`src/rtl/hstate_follower.sv`:
```
// hstate_follower: receive-side tracker for the tagged fusion pixel stream.
// Counts accepted pixels per image, checks image-index tags, and stalls at set end.
//
// Ports:
//   hclk, hres_n       clock, asynchronous active-low reset
//   in_valid, in_state upstream beat valid and its image-index tag
//   in_ready           high when a beat can be accepted (low while awaiting ack)
//   pix_cnt            pixels accepted so far in the current image
//   exp_state          expected image index
//   img_done           one-cycle pulse after the last pixel of an image
//   set_done, set_ack  full image set received / downstream acknowledge
//   state_err, err_clr sticky tag-mismatch flag and its clear
module hstate_follower #(
    parameter int HIM_LEN           = 520,
    parameter int HIM_WID           = 520,
    parameter int LOG2_NO_OF_IMAGES = 4,
    parameter int CNT_W             = 19
) (
    input  logic                         hclk,
    input  logic                         hres_n,
    input  logic                         in_valid,
    input  logic [LOG2_NO_OF_IMAGES-1:0] in_state,
    output logic                         in_ready,
    output logic [CNT_W-1:0]             pix_cnt,
    output logic [LOG2_NO_OF_IMAGES-1:0] exp_state,
    output logic                         img_done,
    output logic                         set_done,
    input  logic                         set_ack,
    output logic                         state_err,
    input  logic                         err_clr
);

    localparam int S = LOG2_NO_OF_IMAGES;

    // Pixel count per image computed in 64 bits so the product never truncates.
    localparam logic [63:0]      NPIX     = 64'(HIM_LEN) * 64'(HIM_WID);
    localparam logic [CNT_W-1:0] LAST_PIX = CNT_W'(NPIX - 64'd1);
    localparam logic [CNT_W-1:0] C_ONE    = CNT_W'(1);
    localparam logic [S-1:0]     S_ONE    = S'(1);

    typedef enum logic {
        RUN      = 1'b0,
        WAIT_ACK = 1'b1
    } fsm_t;

    fsm_t             state;
    fsm_t             state_nx;
    logic [CNT_W-1:0] pix_nx;
    logic [S-1:0]     exp_nx;
    logic             img_nx;
    logic             set_nx;
    logic             err_nx;
    logic             accept;
    logic             last_pix;
    logic             tag_bad;

    assign in_ready = (state == RUN);
    assign accept   = in_valid & in_ready;
    assign last_pix = (pix_cnt == LAST_PIX);
    assign tag_bad  = (in_state != exp_state);

    always_ff @(posedge hclk or negedge hres_n) begin
        if (!hres_n) begin
            state     <= RUN;
            pix_cnt   <= '0;
            exp_state <= '0;
            img_done  <= 1'b0;
            set_done  <= 1'b0;
            state_err <= 1'b0;
        end else begin
            state     <= state_nx;
            pix_cnt   <= pix_nx;
            exp_state <= exp_nx;
            img_done  <= img_nx;
            set_done  <= set_nx;
            state_err <= err_nx;
        end
    end

    always_comb begin
        state_nx = state;
        pix_nx   = pix_cnt;
        exp_nx   = exp_state;
        img_nx   = 1'b0;
        set_nx   = set_done;
        unique case (state)
            RUN: begin
                if (accept) begin
                    if (last_pix) begin
                        pix_nx = '0;
                        img_nx = 1'b1;
                        exp_nx = exp_state + S_ONE;
                        // Last image of the set: stall until acknowledged.
                        if (&exp_state) begin
                            set_nx   = 1'b1;
                            state_nx = WAIT_ACK;
                        end
                    end else begin
                        pix_nx = pix_cnt + C_ONE;
                    end
                end
            end
            WAIT_ACK: begin
                if (set_ack) begin
                    set_nx   = 1'b0;
                    state_nx = RUN;
                end
            end
            default: state_nx = RUN;
        endcase
    end

    // A fresh mismatch takes priority over a clear in the same cycle.
    always_comb begin
        err_nx = state_err;
        if (accept && tag_bad) begin
            err_nx = 1'b1;
        end else if (err_clr) begin
            err_nx = 1'b0;
        end
    end

endmodule

```
`config.mk`:
```
export PLATFORM = asap7
export DESIGN_NAME = hstate_follower
export DESIGN_NICKNAME = d
export VERILOG_FILES = /design/src/rtl/hstate_follower.sv
export SDC_FILE = /design/constraint.sdc
export NUM_CORES = 1
export LEC_CHECK = 0
export ABC_AREA = 1
export BUFFER_PORTS_ARGS = -buffer_cell BUFx2_ASAP7_75t_R
export CORE_UTILIZATION = 30
export CORNER = WC
export CTS_CLUSTER_SIZE = 16
export DETAILED_ROUTE_END_ITERATION = 12
export PLACE_DENSITY = 0.52
export SLEW_MARGIN = 20
export SYNTH_ARGS = -nofsm -noshare
export SYNTH_HDL_FRONTEND = slang
export SYNTH_SLANG_ARGS = --single-unit
```
`constraint.sdc`:
```
# times in ps, capacitances in fF
create_clock -name hclk -period 440 [get_ports hclk]
set_input_delay 44 -clock hclk [delete_from_list [all_inputs] [get_ports hclk]]
set_output_delay 44 -clock hclk [all_outputs]
set_load 1 [all_outputs]
```
Word level (Yosys, flattened, before mapping):

Index checks and enable logic that the tools add are counted.
Widths: inputs -> output; s select.

* register bits: 27

* bitwise logic cells: 2
* add/subtract/negate cells: 2
* multiplexer cells: 16
* equality and inequality tests: 6
* reduce and logical (&&, ||, !) cells: 6

Operator list (count)
* $add 19x1->19 const B: 1
* $eq 19x19->1 const B: 1
* $mux 19: 1
* $mux 1: 13
* $reduce_and 4->1: 2
* $ne 2x1->1 const B: 3
* $add 4x1->4 const B: 1
* $ne 4x4->1: 1
* $pmux 1 s2: 2
* $reduce_and 3->1: 1
* $ne 2x2->1 const B: 1
* $reduce_and 2->1: 1
* $reduce_bool 2->1: 1
* $and 1x1->1: 1
* $logic_and 1x1->1: 1
* $not 1->1: 1

Longest topological paths before layout:

Gate-level depths: netlist of run 1.

* depth in word-level cells: 5
* mapped depth: 8
* depth with buffers taken out: 8

Least setup slack after synthesis of run 1:

Ideal clock, no wire load.

* path kind: reg-to-reg
* start: reg state
* end: reg pix_cnt[8]
* path slack: 51.3 ps
* data required time: 405.7 ps
* library setup time: 34.3 ps
* buffers on the path: 0
* clock period less this slack: 388.7 ps
* stages on the path, launching flop included: 7
* arrival time: 354.4 ps
* path through: DFFASRHQNx1 AND2x4 NAND2x2 NOR2x2 NAND2x1 NOR2x1 XOR2x2

* word-level cells in the longest chain between the ends: 3

Ends and longest elaborated chain
* start: declaration: line 46 `fsm_t state;`
* start signal: assignment: line 71 `state <= state_nx;`
* $not 1->1 (no line) *
* $and 1x1->1: line 58 `assign accept = in_valid & in_ready;`
* $reduce_and 2->1 (no line) *
* end signal: assignment: line 72 `pix_cnt <= pix_nx;`
* end: declaration: line 24 `output logic [CNT_W-1:0] pix_cnt,`

Every way passes the cells marked *; elsewhere a longest branch is shown, timed or not.
A chain may end at the register's enable or synchronous reset.

Worst setup path after layout of run 1:

* start: reg pix_cnt[7]
* end: reg pix_cnt[15]

* word-level cells in the longest chain between the ends: 2

Ends and longest elaborated chain
* $add 19x1->19 / $eq 19x19->1 (equally long branches): line 99, 59
* $mux 19 *: line 89 `if (last_pix) begin`

Marked as above.

==> metrics.txt, run 1 <==
status=completed; final wirelength=462 µm; pwr dens=5420 mW/mm²; setup TNS=0 ps; Fmax=~2500 MHz; post-route ant nets=0; Synth top cells by count=NOR2x1, DFFASRHQNx1, INVx1, NAND2x1, XOR2x2; PortBufs=35; cts bufs inserted=3; worst path cell trace=NOR2x1 > NAND2x1 > NOR3x2 > NAND2x2 > NOR2x1 > XOR2x2; maximum vdd drop=~1.5 mV; ys async rst share=100%; num ports=36; Startpoint Class=flip-flop; worst-margin pin slew=between 150 and 200 ps; All-Layer GR Usage=about 4.7%; max-capacitance violation count=0; Die X-Extent=~11 µm; top-count cell post-synth=NOR2x1; Antenna diodes=0; endpoints failing setup=0; fin area=32.0 µm²; initial DRC count=9; Worst Path Max Fanout=6; worst path arrival time=approximately 450 ps; core region area=approximately 82 µm²; placer congestion estimate=a little over 0.5; latest clock arrival within the worst-skew pair=between 70 and 80 ps; total chip power=around 170 µW; Crit path top cell by count=NOR2x1; minimum clock period=about 400 ps; Post-Layout Cell Count=320; DIE HEIGHT=about 11 µm; Rows=33; count of clock tree sinks=27; pin count of the biggest net entering global routing=28; GRT overflow=0; fin crit share=89.9%; top_reg_cell synth=DFFASRHQNx1; drt wl/cell=approximately 1.4 µm; CTS tree=built; die area=~130 µm²; Final #Nets=between 200 and 300; FF+latch count, synth=27; worst endpoint required time=roughly 500 ps; Slew Limit Fails=0; library cells used by synthesis=28; dpl cell area=roughly 31 µm²; maximum buffer depth of the clock tree=2; vias=around 1600; Final HPWL DP=about 370 µm; area leader, netlist=DFFASRHQNx1; final core occ=39.1%; synth-to-layout area growth=24.3%; clk slew on worst S/H paths=approximately 70 ps; crit path kind=flip-flop to flip-flop; CTS H-Tree Depth=1; cell area after synthesis=around 26 µm²; Min-Delay Path Class=input port to asynchronous set/reset pin; CTS Root Buffer Type=BUFx2; post-synthesis sequential area ratio=about two fifths; Max Clock Skew=7.65 ps; DP Cell Count=310; CP max stage cell=DFFASRHQNx1; synth top area cells=DFFASRHQNx1, XOR2x2, NOR2x1; Syn Inst Count=183; critical path's largest stage delay=between 100 and 150 ps; top cell type's share of synthesized area=between 30% and 40%; type of destination of the critical path=flip-flop; proportion of layout cells with a drive suffix above 1=a little under two fifths; via density per instance=approximately 5; Yosys warning count=1; synthesized area per cell=between 0.1 and 0.15 µm²; Slew HR=41.9%; # DRC=0; Final Hold Vio Count=0; global-route wire length before repair=around 740 µm; Pleak=around 320 nW; TritonRoute pass-1 iters=4; RSZ-0062 raised after global routing=no; vias in the first global route=around 1600; Initial Utilization=about a third; Post-CTS Setup Repair Bufs=0
[final cells by class]
type / instances / area, µm²
fill: 456 / 49.8
multi-input combinational: 119 / 13.5
sequential: 27 / 10.2
timing repair buffer: 44 / 3.21
tap: 66 / 1.92
inverter: 33 / 1.59
tie: 27 / 1.18
clock buffer: 4 / 0.292
[layer usage]
| layer | wire [µm] | global-route usage [%] | vias up |
|---|---|---|---|
| M2 | 197 | 10.5 | 885 |
| M4 | 38 | 1.87 | 18 |
| M6 | 0 | 0 | 0 |
| M1 | - | - | 662 |
| M7 | 0 | 0 | - |
| M3 | 208 | 8.85 | 61 |
| M5 | 17 | 1.68 | 0 |
[critical path, delay by kind of cell (launching register included)]
family,cells,cell delay [ps]
xor gates and xnor gates,1,50
DFF,1,150
and+or+nand+nor,5,172
[repair_timing]
action	CTS	global route
setup endpoints to repair	0	0
hold buffers	5	1
gates resized for setup	0	0
endpoints found under the hold margin	30	1
[where the power goes]
group | switching (mW) | internal, mW | leakage [nW]
clock network | 0.0168 | 0.00725 | 3.77
logic | 0.0403 | 0.0353 | 253
registers | 0.0141 | 0.0591 | 63.2
total | 0.0712 | 0.102 | 320
[logic make-up after synthesis]
kind of cell              Yosys count  synth area share, %
and+or+nand+nor                    88                 35.8
buffers and inverters              36                 7.43
DFF                                27                 39.8
xor gates and xnor gates           17                 10.7
AOI/OAI and AO/OA                  14                 6.18
other                               1                0.170
[per-stage QoR]
step	setup slack, ps	hold WS [ps]
6_report	44.2	9.21
5_1_grt	31.8	3.17
4_1_cts	42.9	3.10
3_5_place_dp	52.6	58.7
3_3_place_gp	62.1	59.0
2_1_floorplan	51.3	15.8
[sequential cells by signal, summed over array words and instances (netlist names)]
name and count:
pix_cnt 19, state_err 1, set_done 1, img_done 1, exp_state 4, state 1
[final timing paths]
check | slack, ps | to | from | depth (start not counted)
worst min-delay path | 9 | state_err$_DFFE_PN0P_ | hres_n | 2
worst max register to register | 44 | pix_cnt[15]$_DFFE_PN0P_ | pix_cnt[7]$_DFFE_PN0P_ | 6
worst min register to register | 80 | state_err$_DFFE_PN0P_ | state_err$_DFFE_PN0P_ | 1
min in group hclk | 10 | set_done$_DFFE_PN0P_ | set_ack | 5
worst max-delay path | 44 | pix_cnt[15]$_DFFE_PN0P_ | pix_cnt[7]$_DFFE_PN0P_ | 6
max in group asynchronous | 383 | pix_cnt[11]$_DFFE_PN0P_ | hres_n | 2
[placed cells by master (no fill, tap or decap), drive strengths merged, types with 4 or more instances in the layout]
master and count:
NAND3 6, XOR2 17, NOR3 6, AND3 4, DFFASRHQN 27, NOR2 30
AND2 10, NAND2 28, INV 33, BUF 48, TIEHI 27
(Power assumes the default switching activity.)
==> inputs of run 2 (changes only) <==
--- a/config.mk
+++ b/config.mk
@@ -7,6 +7,7 @@
 export LEC_CHECK = 0
 export ABC_AREA = 1
 export BUFFER_PORTS_ARGS = -buffer_cell BUFx2_ASAP7_75t_R
+export CORE_ASPECT_RATIO = 1.4
 export CORE_UTILIZATION = 30
 export CORNER = WC
 export CTS_CLUSTER_SIZE = 16
==> metrics.txt, run 2 (synthesis results as in run 1) <==
status=completed; GR Util M4=1.04%; endpoints failing setup=0; clk slew on worst S/H paths=44 ps; pwr dens=between 5000 and 6000 mW/mm²; Startpoint Class=flip-flop; global-route wire length before repair=about 760 µm; number of flip-flops in the largest register=19; CTS H-Tree Depth=1; hold_buf cts=5; num ports=36; placer congestion estimate=between 0.5 and 0.6; minimum clock period=386 ps; pin count of the biggest net entering global routing=28; All-Layer GR Usage=between 4 and 5%; maximum buffer depth of the clock tree=2; largest register by flop count=pix_cnt; Slew HR=42.1%; cts bufs inserted=3; worst path arrival time=440 ps; worst endpoint required time=slightly below 500 ps; Die X-Extent=9.83 µm; commonest non-fill, non-tap cell in the layout=BUFx2; crit path buf inv count=0; worst path cell trace=NOR2x1 > NAND2x2 > NOR3x2 > NAND2x2 > NOR2x1 > XOR2x2; top flop regs=pix_cnt: 19 flops, exp_state: 4 flops; Post-CTS Setup Repair Bufs=0; count of clock tree sinks=27; Final #Nets=between 200 and 300; maximum vdd drop=approximately 1.7 mV; Initial Utilization=between 30% and 40%; TritonRoute pass-1 iters=4; die area=around 130 µm²; most frequent cells in the layout=BUFx2, NOR2x1, DFFASRHQNx1, TIEHIx1; proportion of layout cells with a drive suffix above 1=37.0%; crit path kind=flip-flop to flip-flop; M2 Track Usage GR=roughly a tenth; post-route ant nets=0; Fmax=2590 MHz; latest clock arrival within the worst-skew pair=roughly 80 ps; Max Clock Skew=4.41 ps; Min-Delay Path Class=input port to flip-flop; CP max stage cell=DFFASRHQNx1; cell family with most CP delay=simple AND/OR/NAND/NOR gates; # DRC=0; Final Hold Vio Count=0; initial DRC count=30; Antenna diodes=0; CTS tree=built; RSZ-0062 raised after global routing=no; GR peak layer=M3; CTS Root Buffer Type=BUFx4; CTS resizes=0; core region area=84.0 µm²; Rows=40; vias in the first global route=~1600; Pleak=about 320 nW; critical path's largest stage delay=between 100 and 150 ps; fin area=between 30 and 40 µm²; max-capacitance violation count=0; type of destination of the critical path=flip-flop; final wirelength=around 480 µm; fin crit share=about 88%; total chip power=approximately 180 µW; Slew Limit Fails=0; final core occ=between 30% and 40%; GRT overflow=0; Worst Path Max Fanout=5; Final HPWL DP=just under 400 µm; via density per instance=roughly 4.9; dpl cell area=around 32 µm²; vias=1631; PortBufs=35; Hold WS=approximately 12 ps; setup TNS=0 ps; worst-margin pin slew=185 ps; synth-to-layout area growth=26.2%; drt wl/cell=~1.4 µm; DIE HEIGHT=13.0 µm; grt M3 use=~11%
[run 2: cell types whose count changed in the layout (fill, tap and decap cells not counted)]
| cell | delta |
|---|---|
| BUFx2 | -3 |
| BUFx4 | +3 |
[run 2: final timing paths]
path | slack, ps | end | depth (start not counted) | startpoint
min in group asynchronous | 12 | pix_cnt[4]$_DFFE_PN0P_ | 2 | hres_n
setup reg to reg | 54 | pix_cnt[15]$_DFFE_PN0P_ | 6 | pix_cnt[2]$_DFFE_PN0P_
max in group asynchronous | 386 | pix_cnt[6]$_DFFE_PN0P_ | 2 | hres_n
hold reg to reg | 82 | set_done$_DFFE_PN0P_ | 1 | set_done$_DFFE_PN0P_
setup / recovery | 54 | pix_cnt[15]$_DFFE_PN0P_ | 6 | pix_cnt[2]$_DFFE_PN0P_
hold / removal | 12 | state_err$_DFFE_PN0P_ | 4 | err_clr
[run 2: per-layer routing]
metal | wire length [µm] | vias up | part of all wire (%)
M1 | - | 663 | -
M2 | 184 | 900 | 38
M3 | 256 | 45 | 53
M4 | 22 | 23 | 4.6
M5 | 16 | 0 | 3.3
M6 | 0 | 0 | 0
M7 | 0 | - | 0
[run 2: through the flow]
| step | worst slack, ps | cells |
|---|---|---|
| after detailed placement | 58.6 | 325 |
| after global placement | 57.7 | 325 |
| after CTS | 53.7 | 334 |
| final | 54.5 | 334 |
| after global routing | 38.0 | 334 |
| after floorplan | 51.3 | 209 |
[run 2: final cells by class]
type | instances | area (µm²)
inverters | 33 | 1.59
clock buffers | 4 | 0.379
fillers | 440 | 51.5
tie cells | 27 | 1.18
repair buffers | 44 | 3.21
flip-flops and latches | 27 | 10.2
multi-input cells | 119 | 13.5
well taps | 80 | 2.33
[run 2: worst reg2reg max path: stages, from the launching register on]
cell and delay (ps):
DFFASRHQNx1 114, NOR2x1 46, NAND2x2 51, NOR3x2 48, NAND2x2 32, NOR2x1 21, XOR2x2 50
[run 2: power breakdown]
| group | total, mW | internal, mW | switching (mW) |
|---|---|---|---|
| combinational | 0.0789 | 0.0359 | 0.0428 |
| sequential | 0.0714 | 0.0592 | 0.0122 |
| clock | 0.0291 | 0.0114 | 0.0177 |
==> inputs of run 3 (changes only) <==
--- a/config.mk
+++ b/config.mk
@@ -7,12 +7,13 @@
 export LEC_CHECK = 0
 export ABC_AREA = 1
 export BUFFER_PORTS_ARGS = -buffer_cell BUFx2_ASAP7_75t_R
-export CORE_ASPECT_RATIO = 1.4
+export CAP_MARGIN = 25
 export CORE_UTILIZATION = 30
 export CORNER = WC
 export CTS_CLUSTER_SIZE = 16
 export DETAILED_ROUTE_END_ITERATION = 12
 export PLACE_DENSITY = 0.52
+export REMOVE_ABC_BUFFERS = 1
 export SLEW_MARGIN = 20
 export SYNTH_ARGS = -nofsm -noshare
 export SYNTH_HDL_FRONTEND = slang
==> metrics.txt, run 3 (synthesis results as in run 1) <==
status=completed; Pleak=between 300 and 400 nW; minimum clock period=389 ps; worst-margin pin slew=~190 ps; top flop regs=pix_cnt: 19 flops, exp_state: 4 flops; placer congestion estimate=approximately 0.52; TritonRoute pass-1 iters=2; final wirelength=472 µm; Slew Limit Fails=0; drt wl/cell=approximately 1.5 µm; PortBufs=35; critical path's largest stage delay=121 ps; type of destination of the critical path=flip-flop; Initial Utilization=between 30% and 40%; count of clock tree sinks=27; global-route wire length before repair=~780 µm; Post-CTS Setup Repair Bufs=0; worst path arrival time=445 ps; crit path buf inv count=0; CP max stage cell=DFFASRHQNx1; total chip power=180 µW; Slew HR=41.5%; maximum vdd drop=between 1 and 1.5 mV; initial DRC count=25; die area=127 µm²; vias=between 1500 and 2000; crit path kind=flip-flop to flip-flop; Startpoint Class=flip-flop; proportion of layout cells with a drive suffix above 1=37.3%; endpoints failing setup=0; GRT overflow=0; RSZ-0062 raised after global routing=no; All-Layer GR Usage=between 4 and 5%; Worst Path Max Fanout=5; Min-Delay Path Class=input port to flip-flop; vias in the first global route=1636; Antenna diodes=0; via density per instance=slightly above 5; CTS H-Tree Depth=1; maximum buffer depth of the clock tree=2; clk slew on worst S/H paths=75 ps; most frequent cells in the layout=BUFx2, NOR2x1, DFFASRHQNx1, TIEHIx1; Max Clock Skew=8.14 ps; worst endpoint required time=between 400 and 500 ps; CTS tree=built; Rows=33; Die X-Extent=approximately 11 µm; final core occ=39.3%; wire length on M3=around 210 µm; setup TNS=0 ps; core region area=81.8 µm²; largest register by flop count=pix_cnt; Final Hold Vio Count=0; Fmax=2570 MHz; commonest non-fill, non-tap cell in the layout=BUFx2; Post-Layout Cell Count=approximately 320; number of flip-flops in the largest register=19; cts bufs inserted=3; DIE HEIGHT=~11 µm; Final #Nets=between 200 and 300; CTS resizes=0; Final HPWL DP=383 µm; fin crit share=88.4%; latest clock arrival within the worst-skew pair=approximately 80 ps; num ports=36; post-route ant nets=0; # DRC=0; DRT M2 WL=approximately 210 µm; cell family with most CP delay=simple AND/OR/NAND/NOR gates; synth-to-layout area growth=25.1%; pwr dens=between 5000 and 6000 mW/mm²; worst path cell trace=NOR2x1 > NAND2x2 > NOR3x2 > NAND2x2 > NOR2x1 > XOR2x2; max-capacitance violation count=0; pin count of the biggest net entering global routing=28; CTS Root Buffer Type=BUFx2; routed wl M4=between 30 and 40 µm; DP Cell Count=slightly above 300
[run 3: cell types whose count changed in the layout (fill, tap and decap cells not counted)]
cell,before,now
BUFx2,45,48
BUFx10,0,1
BUFx4,3,0
[run 3: final timing paths]
check / from / endpoint / slack, ps / cells after the start
worst min register to register: state_err$_DFFE_PN0P_ / state_err$_DFFE_PN0P_ / 80 / 1
min in group asynchronous: hres_n / exp_state[3]$_DFFE_PN0P_ / 8 / 2
worst max-delay path: pix_cnt[2]$_DFFE_PN0P_ / pix_cnt[15]$_DFFE_PN0P_ / 51 / 6
worst max register to register: pix_cnt[2]$_DFFE_PN0P_ / pix_cnt[15]$_DFFE_PN0P_ / 51 / 6
max in group asynchronous: hres_n / pix_cnt[8]$_DFFE_PN0P_ / 386 / 2
worst min-delay path: set_ack / state$_DFF_PN0_ / 7 / 4
[run 3: final cells by class]
type                            instances  area (µm²)
Timing Repair Buffer                   45        3.28
Tap cell                               66        1.92
Inverter                               33        1.59
Sequential cell                        27        10.2
Tie cell                               27        1.18
Clock buffer                            4       0.423
Multi-Input combinational cell        119        13.5
Fill cell                             453        49.6
[run 3: worst register-to-register path, delay by kind of cell (launching register included)]
kind,cells,stage delay [ps]
simple gates,5,195
flops,1,121
xor+xnor,1,50
[run 3: where the power goes]
group	switching, mW	total (mW)	internal, mW	leakage (nW)
logic	0.0413	0.0775	0.0360	255
clock network	0.0180	0.0311	0.0131	7.07
registers	0.0125	0.0717	0.0591	63.2
total	0.0718	0.180	0.108	325
[run 3: per-layer routing]
layer  up-vias  track usage (%)  share of wire, %
M7           -                0                 0
M5           0             1.11               1.9
M3          63             9.19                45
M2         878             11.6                45
M6           0                0                 0
M1         663                -                 -
M4          21             1.68               7.8
[run 3: timing repair]
item	4_1_cts	5_1_grt
hold buffers	5	1
setup endpoints to repair	0	0
hold endpoints to repair	30	1
[run 3: metrics by stage]
stage,setup slack (ps),hold slack (ps),cell area [µm²]
detailed placement,58.9,59.4,31.3
global route,30.2,4.76,32.2
global placement,61.3,59.2,31.3
finish,51.0,7.05,32.2
CTS,47.4,1.82,32.1
floorplan,45.8,15.8,26.5
